==> src/rtl/clahe_ctrl_pkg.sv <==
// Shared types and geometry helpers for the CLAHE frame sequencer.
package clahe_ctrl_pkg;

  typedef enum logic [2:0] {CLEAR, READY, ACTIVE, FLUSH, CDF} state_e;

  localparam int DEF_IMG_WIDTH  = 1280;
  localparam int DEF_IMG_HEIGHT = 720;
  localparam int DEF_TILE_H_NUM = 8;
  localparam int DEF_TILE_V_NUM = 8;
  localparam int TILE_W = DEF_IMG_WIDTH / DEF_TILE_H_NUM;
  localparam int TILE_H = DEF_IMG_HEIGHT / DEF_TILE_V_NUM;

  // Elaboration-time only; never becomes hardware.
  function automatic int tile_dim(input int total, input int num);
    return total / num;
  endfunction

  function automatic int tile_num(input int h_num, input int v_num);
    return h_num * v_num;
  endfunction

endpackage

==> src/rtl/clahe_tile_locator.sv <==
// Raster counters and the single output register stage that aligns
// hist_y/hist_href/hist_vsync with tile_idx.
module clahe_tile_locator
  import clahe_ctrl_pkg::*;
#(
  parameter int TILE_W_P      = TILE_W,
  parameter int TILE_H_P      = TILE_H,
  parameter int TILE_H_NUM    = 8,
  parameter int TILE_V_NUM    = 8,
  parameter int TILE_NUM_BITS = 6
) (
  input  logic                     pclk,
  input  logic                     rst_n,
  input  logic [7:0]               in_y,
  input  logic                     in_href,
  input  logic                     in_vsync,
  input  logic                     frame_start,
  input  logic                     href_en,
  output logic                     href_fall,
  output logic [7:0]               hist_y,
  output logic                     hist_href,
  output logic                     hist_vsync,
  output logic [TILE_NUM_BITS-1:0] tile_idx
);
  localparam int XW = $clog2(TILE_W_P + 1);
  localparam int LW = $clog2(TILE_H_P + 1);
  localparam int CW = $clog2(TILE_H_NUM + 1);
  localparam int RW = $clog2(TILE_V_NUM + 1);

  logic                     href_q, href_rise;
  logic [XW-1:0]            pix_x_q, pix_x_d, x_cur;
  logic [CW-1:0]            col_q, col_d, col_cur;
  logic [LW-1:0]            pix_l_q, pix_l_d;
  logic [RW-1:0]            row_q, row_d, row_cur;
  logic [7:0]               hist_y_q;
  logic                     hist_href_q, hist_vsync_q;
  logic [TILE_NUM_BITS-1:0] tile_idx_q, tile_idx_d;

  assign href_rise = in_href & ~href_q;
  assign href_fall = ~in_href & href_q;

  always_comb begin
    // The pixel on a line's first cycle sits at x=0 even though the counters still hold the old line.
    x_cur   = href_rise ? '0 : pix_x_q;
    col_cur = href_rise ? '0 : col_q;
    row_cur = frame_start ? '0 : row_q;
    pix_x_d = x_cur;
    col_d   = col_cur;
    if (in_href) begin
      if (x_cur == XW'(TILE_W_P - 1)) begin
        pix_x_d = '0;
        col_d   = (col_cur == CW'(TILE_H_NUM - 1)) ? col_cur : col_cur + 1'b1;
      end else begin
        pix_x_d = x_cur + 1'b1;
      end
    end
    pix_l_d = frame_start ? '0 : pix_l_q;
    row_d   = row_cur;
    if (href_fall && !frame_start) begin
      if (pix_l_q == LW'(TILE_H_P - 1)) begin
        pix_l_d = '0;
        row_d   = (row_q == RW'(TILE_V_NUM - 1)) ? row_q : row_q + 1'b1;
      end else begin
        pix_l_d = pix_l_q + 1'b1;
      end
    end
    tile_idx_d = TILE_NUM_BITS'(row_cur) * TILE_NUM_BITS'(TILE_H_NUM) + TILE_NUM_BITS'(col_cur);
  end

  always_ff @(posedge pclk or negedge rst_n) begin
    if (!rst_n) begin
      href_q       <= 1'b0;
      pix_x_q      <= '0;
      col_q        <= '0;
      pix_l_q      <= '0;
      row_q        <= '0;
      hist_y_q     <= '0;
      hist_href_q  <= 1'b0;
      hist_vsync_q <= 1'b0;
      tile_idx_q   <= '0;
    end else begin
      href_q       <= in_href;
      pix_x_q      <= pix_x_d;
      col_q        <= col_d;
      pix_l_q      <= pix_l_d;
      row_q        <= row_d;
      hist_y_q     <= in_y;
      hist_href_q  <= in_href & href_en;
      hist_vsync_q <= in_vsync;
      tile_idx_q   <= tile_idx_d;
    end
  end

  assign hist_y     = hist_y_q;
  assign hist_href  = hist_href_q;
  assign hist_vsync = hist_vsync_q;
  assign tile_idx   = tile_idx_q;

endmodule

==> src/rtl/clahe_frame_ctrl.sv <==
// CLAHE frame sequencer: ping-pong buffer FSM (clear/accumulate/flush/CDF)
// with frame dropping. Optional stats counters: CLAHE_FRAME_STATS_EN.
module clahe_frame_ctrl
  import clahe_ctrl_pkg::*;
#(
  parameter int IMG_WIDTH     = 1280,
  parameter int IMG_HEIGHT    = 720,
  parameter int TILE_H_NUM    = 8,
  parameter int TILE_V_NUM    = 8,
  parameter int TILE_NUM_BITS = 6
) (
  input  logic                     pclk,
  input  logic                     rst_n,
  input  logic [7:0]               in_y,
  input  logic                     in_href,
  input  logic                     in_vsync,
  output logic [7:0]               hist_y,
  output logic                     hist_href,
  output logic                     hist_vsync,
  output logic [TILE_NUM_BITS-1:0] tile_idx,
  output logic                     ping_pong_flag,
  output logic                     clear_start,
  input  logic                     clear_done,
  input  logic                     frame_hist_done,
  output logic                     cdf_start,
  input  logic                     cdf_done,
  output logic                     buf_ready,
  output logic                     frame_drop,
  output logic [15:0]              frame_cnt,
  output logic [7:0]               drop_cnt
);
  localparam int LNW = $clog2(IMG_HEIGHT + 1);

  state_e         state_q, state_d;
  logic           vs_q, vs_rise, href_fall, accept, drop;
  logic           pp_q, pp_d, clr_pend_q, clr_pend_d;
  logic           clear_start_q, clear_start_d, cdf_start_q, cdf_start_d;
  logic           buf_ready_q, buf_ready_d, frame_drop_q, frame_drop_d;
  logic           href_en_q, href_en_d;
  logic [LNW-1:0] line_cnt_q, line_cnt_d;

  clahe_tile_locator #(
    .TILE_W_P     (tile_dim(IMG_WIDTH, TILE_H_NUM)),
    .TILE_H_P     (tile_dim(IMG_HEIGHT, TILE_V_NUM)),
    .TILE_H_NUM   (TILE_H_NUM),
    .TILE_V_NUM   (TILE_V_NUM),
    .TILE_NUM_BITS(TILE_NUM_BITS)
  ) u_loc (
    .pclk       (pclk),
    .rst_n      (rst_n),
    .in_y       (in_y),
    .in_href    (in_href),
    .in_vsync   (in_vsync),
    .frame_start(accept),
    .href_en    (href_en_q),
    .href_fall  (href_fall),
    .hist_y     (hist_y),
    .hist_href  (hist_href),
    .hist_vsync (hist_vsync),
    .tile_idx   (tile_idx)
  );

  assign vs_rise = in_vsync & ~vs_q;

  always_comb begin
    state_d       = state_q;
    pp_d          = pp_q;
    clr_pend_d    = 1'b0;
    clear_start_d = clr_pend_q;
    cdf_start_d   = 1'b0;
    href_en_d     = href_en_q;
    line_cnt_d    = line_cnt_q;
    accept        = 1'b0;
    case (state_q)
      CLEAR:  if (clear_done) begin
                if (vs_rise) accept = 1'b1;
                else         state_d = READY;
              end
      READY:  if (vs_rise) accept = 1'b1;
      ACTIVE: if (vs_rise) begin
                state_d   = FLUSH;
                href_en_d = 1'b0;
              end else if (href_fall) begin
                line_cnt_d = line_cnt_q + 1'b1;
                if (line_cnt_q == LNW'(IMG_HEIGHT - 1)) begin
                  state_d   = FLUSH;
                  href_en_d = 1'b0;
                end
              end
      FLUSH:  if (frame_hist_done) begin
                state_d     = CDF;
                cdf_start_d = 1'b1;
              end
      CDF:    if (cdf_done) begin
                state_d    = CLEAR;
                pp_d       = ~pp_q;
                clr_pend_d = 1'b1;
              end
      default: state_d = CLEAR;
    endcase
    drop = vs_rise & ~accept;
    if (accept) begin
      state_d    = ACTIVE;
      href_en_d  = 1'b1;
      line_cnt_d = '0;
    end
    if (drop) href_en_d = 1'b0;
    frame_drop_d = drop;
    buf_ready_d  = (state_d == READY);
  end

  // clr_pend resets high so the first cycle out of reset requests a clear.
  always_ff @(posedge pclk or negedge rst_n) begin
    if (!rst_n) begin
      state_q       <= CLEAR;
      vs_q          <= 1'b0;
      pp_q          <= 1'b0;
      clr_pend_q    <= 1'b1;
      clear_start_q <= 1'b0;
      cdf_start_q   <= 1'b0;
      buf_ready_q   <= 1'b0;
      frame_drop_q  <= 1'b0;
      href_en_q     <= 1'b0;
      line_cnt_q    <= '0;
    end else begin
      state_q       <= state_d;
      vs_q          <= in_vsync;
      pp_q          <= pp_d;
      clr_pend_q    <= clr_pend_d;
      clear_start_q <= clear_start_d;
      cdf_start_q   <= cdf_start_d;
      buf_ready_q   <= buf_ready_d;
      frame_drop_q  <= frame_drop_d;
      href_en_q     <= href_en_d;
      line_cnt_q    <= line_cnt_d;
    end
  end

  assign ping_pong_flag = pp_q;
  assign clear_start    = clear_start_q;
  assign cdf_start      = cdf_start_q;
  assign buf_ready      = buf_ready_q;
  assign frame_drop     = frame_drop_q;

`ifdef CLAHE_FRAME_STATS_EN
  logic [15:0] frame_cnt_q, frame_cnt_d;
  logic [7:0]  drop_cnt_q, drop_cnt_d;

  always_comb begin
    frame_cnt_d = accept ? frame_cnt_q + 16'd1 : frame_cnt_q;
    drop_cnt_d  = (drop && drop_cnt_q != 8'hff) ? drop_cnt_q + 8'd1 : drop_cnt_q;
  end

  always_ff @(posedge pclk or negedge rst_n) begin
    if (!rst_n) begin
      frame_cnt_q <= '0;
      drop_cnt_q  <= '0;
    end else begin
      frame_cnt_q <= frame_cnt_d;
      drop_cnt_q  <= drop_cnt_d;
    end
  end

  assign frame_cnt = frame_cnt_q;
  assign drop_cnt  = drop_cnt_q;
`else
  assign frame_cnt = '0;
  assign drop_cnt  = '0;
`endif

endmodule

==> config.mk <==
export PLATFORM = asap7
export DESIGN_NAME = clahe_frame_ctrl
export DESIGN_NICKNAME = d
export VERILOG_FILES = /design/src/rtl/clahe_ctrl_pkg.sv /design/src/rtl/clahe_tile_locator.sv /design/src/rtl/clahe_frame_ctrl.sv
export SDC_FILE = /design/constraint.sdc
export NUM_CORES = 1
export LEC_CHECK = 0
export ABC_CLOCK_PERIOD_IN_PS = 760
export CAP_MARGIN = 30
export CORE_ASPECT_RATIO = 0.5
export CORE_UTILIZATION = 38
export CORNER = WC
export CTS_BUF_LIST = BUFx8_ASAP7_75t_R
export CTS_CLUSTER_DIAMETER = 8
export DETAILED_ROUTE_END_ITERATION = 16
export DONT_BUFFER_PORTS = 1
export PLACE_DENSITY_LB_ADDON = 0.25
export SLEW_MARGIN = 20
export SYNTH_ARGS = -nofsm -noshare
export SYNTH_HDL_FRONTEND = slang
export SYNTH_HIERARCHICAL = 1
export SYNTH_MINIMUM_KEEP_SIZE = 0
export SYNTH_SLANG_ARGS = --single-unit
==> constraint.sdc <==
# times in ps, capacitances in fF
create_clock -name pclk -period 760 [get_ports pclk]
set_input_delay 152 -clock pclk [delete_from_list [all_inputs] [get_ports pclk]]
set_output_delay 152 -clock pclk [all_outputs]
set_load 1 [all_outputs]
==> impl_metrics.ini, run 1 <==
[setup_path]
r2r_slack_ps = 206
r2r_start = state_q[1]$_DFF_PN0_
critical_path.top_delay_family = simple AND/OR/NAND/NOR gates
path_class = reg -> reg
critical_path_depth = 7
critical-path-max-stage-delay_ps = 121
critPathLaunchType = register
crit_top_cell = NAND2x1
cp_num_buf_inv = 1
cpMaxStageDelayCell = DFFASRHQNx1
timing.rr.end = u_loc/pix_l_q[4]$_DFFE_PN0P_
worstPathRequired_ps = 804
path_cells = NAND2x1 -> AO211x2 -> INVx1 -> OR3x1 -> OR4x1 -> NAND2x1 -> OA21x2
critPathCapture = u_loc/pix_l_q[4]$_DFFE_PN0P_
worstPathArrival_ps = 599
path_max_fanout = 14
crit_path_start = state_q[1]$_DFF_PN0_
critPathCaptureType = register
r2r_cells = 7

[clock_tree]
clock_sinks = 61
ctsResizeCount = 0
clk_latency_ps = 74
cts_tree = built
cts_made_buffers = 9
clock_path_buffers = 2
cts_setup_buffers = 0
cts-root-buf = BUFx8
postCtsHoldBufs = 0
clkTransAtPathRegs_ps = 22
cts_max_level = 3

[yosys]
avgSynthCellArea_um2 = 0.142
yosys_warnings = 33
synth_seq_cells = 61
synth-xor-area-share_pct = 2.01
synth_top_cell_by_area = DFFASRHQNx1
synth_comb_area_leader = simple AND/OR/NAND/NOR gates
synth_most_common_cell = DFFASRHQNx1
ys_types = 40
yosys.area_share.simple_pct = 20.9
ys_async_sr_fraction_pct = 100
ys.flop_type = DFFASRHQNx1
syn_area_um2 = 47.8
synth_cells = 337
ys_top_cells_by_count = DFFASRHQNx1, INVx1, BUFx2
synthAdderAreaFrac_pct = 0
ys_seq_area_share_pct = 48.4
synth_top_area_share_pct = 48.4
synthTopCellsByArea = DFFASRHQNx1, BUFx2, INVx1, AO21x1, OR3x1
synth-compound-area-share_pct = 15.9

[timing]
final.min_clock_period_ps = 554
final_hold_viol_count = 0
grt_setup_unrepaired = no
relSlewSlack_pct = 59.6
finalSetupViolations = 0
slew_viol_final = 0
fmax_ghz = 1.80
post-route-period-util_pct = 72.9
finClkSkew_ps = 3.90
hold_ws_ps = 44.1
setup_tns_ps = 0
worst_pin_slew_ps = 129
fin_ws_ps = 206

[die]
start_util_pct = 38.6
die_w_um = 17.9
die-area_um2 = 177
pin_count = 60
placementRows = 29
core-area_um2 = 124
dieHeight_um = 9.93

[pwr]
leakage_nw = 457
p_total_mw = 0.185
power.density_nw_per_um2 = 3580
ir_drop_mv = 1.06

[cells_and_area]
final_cells = 451
diodes = 0
drive_above_1_share_pct = 18.3
multi_input_area_um2 = 18.6
n_fill_cell = 647
fin_util_pct = 41.9
seqCellArea_um2 = 23.1
nNetsFinal = 403
syn2layout_area_growth_pct = 8.42
final_cell_area_um2 = 51.8

[global_route]
grt_pass1_wl_mm = 1.28
overflow = 0
grt_usage_pct = 5.54
grt_max_degree = 62
grt_pass1_vias = 2749

[route]
dr.pass1.iters = 4
drt_iter0_markers = 102
wl_per_cell_um = 1.69
antenna_left = 0
drt_wl_total_um = 761
vias_per_cell = 6.32
drc_errors = 0
num_vias = 2852

[placement]
io_buffers = 0
dp.cells = 435
place.gp.congestion = 0.537
hpwlAfterDp_um = 542
dp_slack_ps = 195
placed_area_um2 = 49.6

[min_path]
hold_path_class = in -> async

[job]
drv_cap = 0

[run_status]
outcome = completed
[cell families after synthesis]
kind of cell / count (synthesis)
other: 3
buffers and inverters: 98
AOI/OAI and AO/OA: 65
and+or+nand+nor: 104
DFF: 61
xor gates and xnor gates: 6
[cells in the final DEF, fill, tap and decap left out]
master,synthesis,final
XNOR2x2,3,3
AO22x1,1,1
AND4x1,3,3
OA22x2,2,2
OAI22x1,3,3
AO21x2,1,1
NAND2x1,10,10
AO21x1,20,20
AND2x4,2,2
TIEHIx1,2,61
OA21x2,7,7
BUFx8,0,11
INVx2,1,2
AND5x1,4,4
AO32x1,2,2
NOR2x2,1,1
OR2x2,11,11
AND3x1,13,13
XOR2x2,3,3
TIELOx1,1,24
INVx4,0,2
NOR2x1,11,11
AO211x2,1,1
OR5x1,4,4
OAI21x1,11,11
OA31x2,2,2
OR4x1,8,8
AOI211x1,4,4
NOR3x1,2,2
DFFASRHQNx1,61,61
INVx1,54,56
NAND3x1,2,2
AOI21x1,4,4
AND2x2,14,14
OR2x4,1,1
AND4x2,1,1
OR3x1,17,17
BUFx2,36,1
OA211x2,7,7
[where the power goes]
part	total, mW	switching [mW]	leakage, nW	internal, mW
Combinational	0.0386	0.0183	292	0.0200
Clock	0.0680	0.0281	40.5	0.0399
Sequential	0.0788	0.0127	125	0.0660
Total	0.185	0.0591	457	0.126
[cell type report]
type | count | share of cell area (%)
Clock buffer | 11 | 3.71
Clock inverter | 5 | 0.619
Inverter | 55 | 4.67
Multi-Input combinational cell | 175 | 35.8
Sequential cell | 61 | 44.6
Tap cell | 58 | 3.26
Tie cell | 85 | 7.17
Timing Repair Buffer | 1 | 0.141
[flip-flops by register name, summed over array words and instances, names as in the netlist, 3 cells and up]
signal,cells
line_cnt_q,10
state_q,3
u_loc/col_q,4
u_loc/hist_y,8
u_loc/pix_l_q,7
u_loc/pix_x_q,8
u_loc/row_q,4
u_loc/tile_idx,6
[worst min path at each step]
stage and to:
6_report u_loc/pix_x_q[3]$_DFF_PN0_, 5_1_grt u_loc/pix_x_q[3]$_DFF_PN0_, 4_1_cts u_loc/pix_x_q[3]$_DFF_PN0_, 3_5_place_dp clear_start$_DFF_PN0_
3_3_place_gp clear_start$_DFF_PN0_, 2_1_floorplan clear_start$_DFF_PN0_
[per-layer routing]
layer | up-vias | wire (µm) | track usage [%]
M7 | - | 0 | 0
M1 | 1101 | - | -
M4 | 34 | 73 | 2.98
M3 | 124 | 342 | 9.69
M5 | 0 | 32 | 2.33
M2 | 1593 | 312 | 12.5
M6 | 0 | 0 | 0
No activity file was read; power rests on OpenSTA's default activity.
==> inputs of run 2 (changes only) <==
--- a/config.mk
+++ b/config.mk
@@ -5,7 +5,8 @@
 export SDC_FILE = /design/constraint.sdc
 export NUM_CORES = 1
 export LEC_CHECK = 0
-export ABC_CLOCK_PERIOD_IN_PS = 760
+export ABC_AREA = 1
+export ABC_CLOCK_PERIOD_IN_PS = 580
 export CAP_MARGIN = 30
 export CORE_ASPECT_RATIO = 0.5
 export CORE_UTILIZATION = 38
==> constraint.sdc (replaced) <==
# times in ps, capacitances in fF
create_clock -name pclk -period 580 [get_ports pclk]
set_input_delay 116 -clock pclk [delete_from_list [all_inputs] [get_ports pclk]]
set_output_delay 116 -clock pclk [all_outputs]
set_load 1 [all_outputs]
==> run 2 against run 1 <==
Net effect: core utilization up 1.8 points; clock power up 27%; sequential share of layout area down 2.9 points; die area up 4.4%; synthesized cell count rose by 4.5%; count of clock-buffer cells in the layout fell by 2; critical path type unchanged; largest cell class unchanged.
==> impl_metrics.ini, run 2 <==
[clock_tree]
cts_tree = built
clock_sinks = 61
clkTransAtPathRegs_ps = 22
ctsResizeCount = 0
cts-root-buf = BUFx8
cts_setup_buffers = 0
cts_made_buffers = 9
clock_path_buffers = 2
cts_max_level = 3
clk_latency_ps = 75
postCtsHoldBufs = 0

[global_route]
grt_usage_pct = 5.27
grt_pass1_wl_mm = 1.23
grt_max_degree = 62
overflow = 0
grt_pass1_vias = 2630

[yosys]
ys_seq_area_share_pct = 45.9
synth_top_cell_by_area = DFFASRHQNx1
synth_cells = 352
ys_top_cells_by_count = DFFASRHQNx1, INVx1, NAND2x1
synth_seq_cells = 61
syn_area_um2 = 50.3
ys.flop_type = DFFASRHQNx1
ys_async_sr_fraction_pct = 100
avgSynthCellArea_um2 = 0.143
synth_top_area_share_pct = 45.9
synthTopCellsByArea = DFFASRHQNx1, INVx1, NAND2x1, OAI21x1, NAND3x1
yosys_warnings = 33
ys_types = 36
synth_most_common_cell = DFFASRHQNx1

[die]
pin_count = 60
dieHeight_um = 10.1
die-area_um2 = 185
start_util_pct = 39.7
die_w_um = 18.3
core-area_um2 = 127
placementRows = 29

[timing]
fmax_ghz = 2.18
worst_pin_slew_ps = 133
grt_setup_unrepaired = no
relSlewSlack_pct = 58.3
setup_tns_ps = 0
post-route-period-util_pct = 79.2
finalSetupViolations = 0
final_hold_viol_count = 0
fin_ws_ps = 121
finClkSkew_ps = 3.84
slew_viol_final = 0
final.min_clock_period_ps = 459

[cells_and_area]
top_register = line_cnt_q
largest_reg_flops = 10
drive_above_1_share_pct = 19.2
diodes = 0
nNetsFinal = 431
final_cell_mix = DFFASRHQNx1, TIEHIx1, INVx1
n_fill_cell = 665
syn2layout_area_growth_pct = 10.0

[setup_path]
worstPathArrival_ps = 502
critPathLaunchType = register
r2r_start = state_q[1]$_DFF_PN0_
path_max_fanout = 12
path_class = reg -> reg
crit_path_start = state_q[1]$_DFF_PN0_
critPathCaptureType = register
worstPathRequired_ps = 623

[run_status]
outcome = completed

[pwr]
power.density_nw_per_um2 = 4770
power_frac_seq_pct = 39.6
clockPowerShare_pct = 32.7
p_comb_share_pct = 27.7
netSwitchingPower_mw = 0.0963
swShare_pct = 36.4
leakage_nw = 508
p_int_mw = 0.168
ir_drop_mv = 1.51

[route]
m3_length_um = 349
antenna_left = 0
drt_wl_total_um = 748
wl_per_cell_um = 1.56
vias_per_cell = 5.87
drc_errors = 0
dr.pass1.iters = 2
num_vias = 2811
wl_m4_um = 59
wl_m2_um = 310
drt_iter0_markers = 69

[placement]
hpwlAfterDp_um = 565
io_buffers = 0
place.gp.congestion = 0.547
dp_slack_ps = 121

[job]
drv_cap = 0

[min_path]
hold_path_class = in -> async
-- run 2: changes by cell type after synthesis, sizes merged, moves of 12 or more --
cell	change
NOR2	+15
NAND2	+21
OR3	-14
NAND3	+12
INV	+13
BUF	-13
-- run 2: area by class of cell --
type	instances	area [µm²]	area share (%)
tap	58	1.69	3.05
timing repair buffer	1	0.0729	0.132
sequential	61	23.1	41.7
inverter	68	3.12	5.63
tie	85	3.72	6.71
clock buffer	9	1.57	2.84
clock inverter	7	0.612	1.11
multi-input combinational	190	21.5	38.8
-- run 2: per-layer routing --
layer  share of wire [%]  track usage, %
M2                    41            11.2
M3                    47            9.90
M4                   7.9            2.98
M5                   3.7            1.89
M6                     0               0
M7                     0               0
-- run 2: logic make-up (layout without fill, tap and decap cells) --
group,Yosys count,in the layout,share of synthesized area [%]
flip-flops,61,61,45.9
AND/OR/NAND/NOR,114,114,23.8
buffers and inverters,98,85,11.1
other,3,85,0.261
AO/OA/AOI/OAI,59,59,13.5
XOR/XNOR,17,17,5.44
-- run 2: worst paths after layout --
path | end | slack [ps] | depth (start not counted)
worst max-delay path | line_cnt_q[5]$_DFFE_PN0P_ | 121 | 8
worst min-delay path | line_cnt_q[7]$_DFFE_PN0P_ | 8 | 0
worst max register to register | line_cnt_q[5]$_DFFE_PN0P_ | 121 | 8
worst min register to register | clear_start$_DFF_PN0_ | 68 | 1
max in group asynchronous | clear_start_d$_DFF_PN1_ | 525 | 0
min in group pclk | u_loc/hist_y[3]$_DFF_PN0_ | 14 | 0
-- run 2: critical path, cell delays in order, from the launching register on --
cell	delay, ps
DFFASRHQNx1	121
AND2x4	47
NAND3x1	22
AOI21x1	36
BUFx2	71
INVx2	40
NAND2x2	43
NAND2x1	23
AOI21x1	20
-- run 2: power by group through the flow --
stage	sequential, mW	combinational, mW	clock [mW]
floorplan	0.105	0.0732	0
global placement	0.106	0.0735	0
detailed placement	0.106	0.0738	0
CTS	0.105	0.0739	0.0888
global route	0.106	0.0780	0.0920
finish	0.105	0.0734	0.0864
-- run 2: stage by stage --
step           instances  utilization, %  hold slack [ps]  instance area [µm²]  total power [mW]
2_1_floorplan        434               -             67.2                 53.9             0.178
3_3_place_gp         463            42.0             67.5                 53.2             0.180
3_5_place_dp         463            42.0             68.5                 53.2             0.180
4_1_cts              479            43.7             5.63                 55.4             0.268
5_1_grt              479            43.7             3.49                 55.4             0.276
6_report             479            43.7             8.03                 55.4             0.265
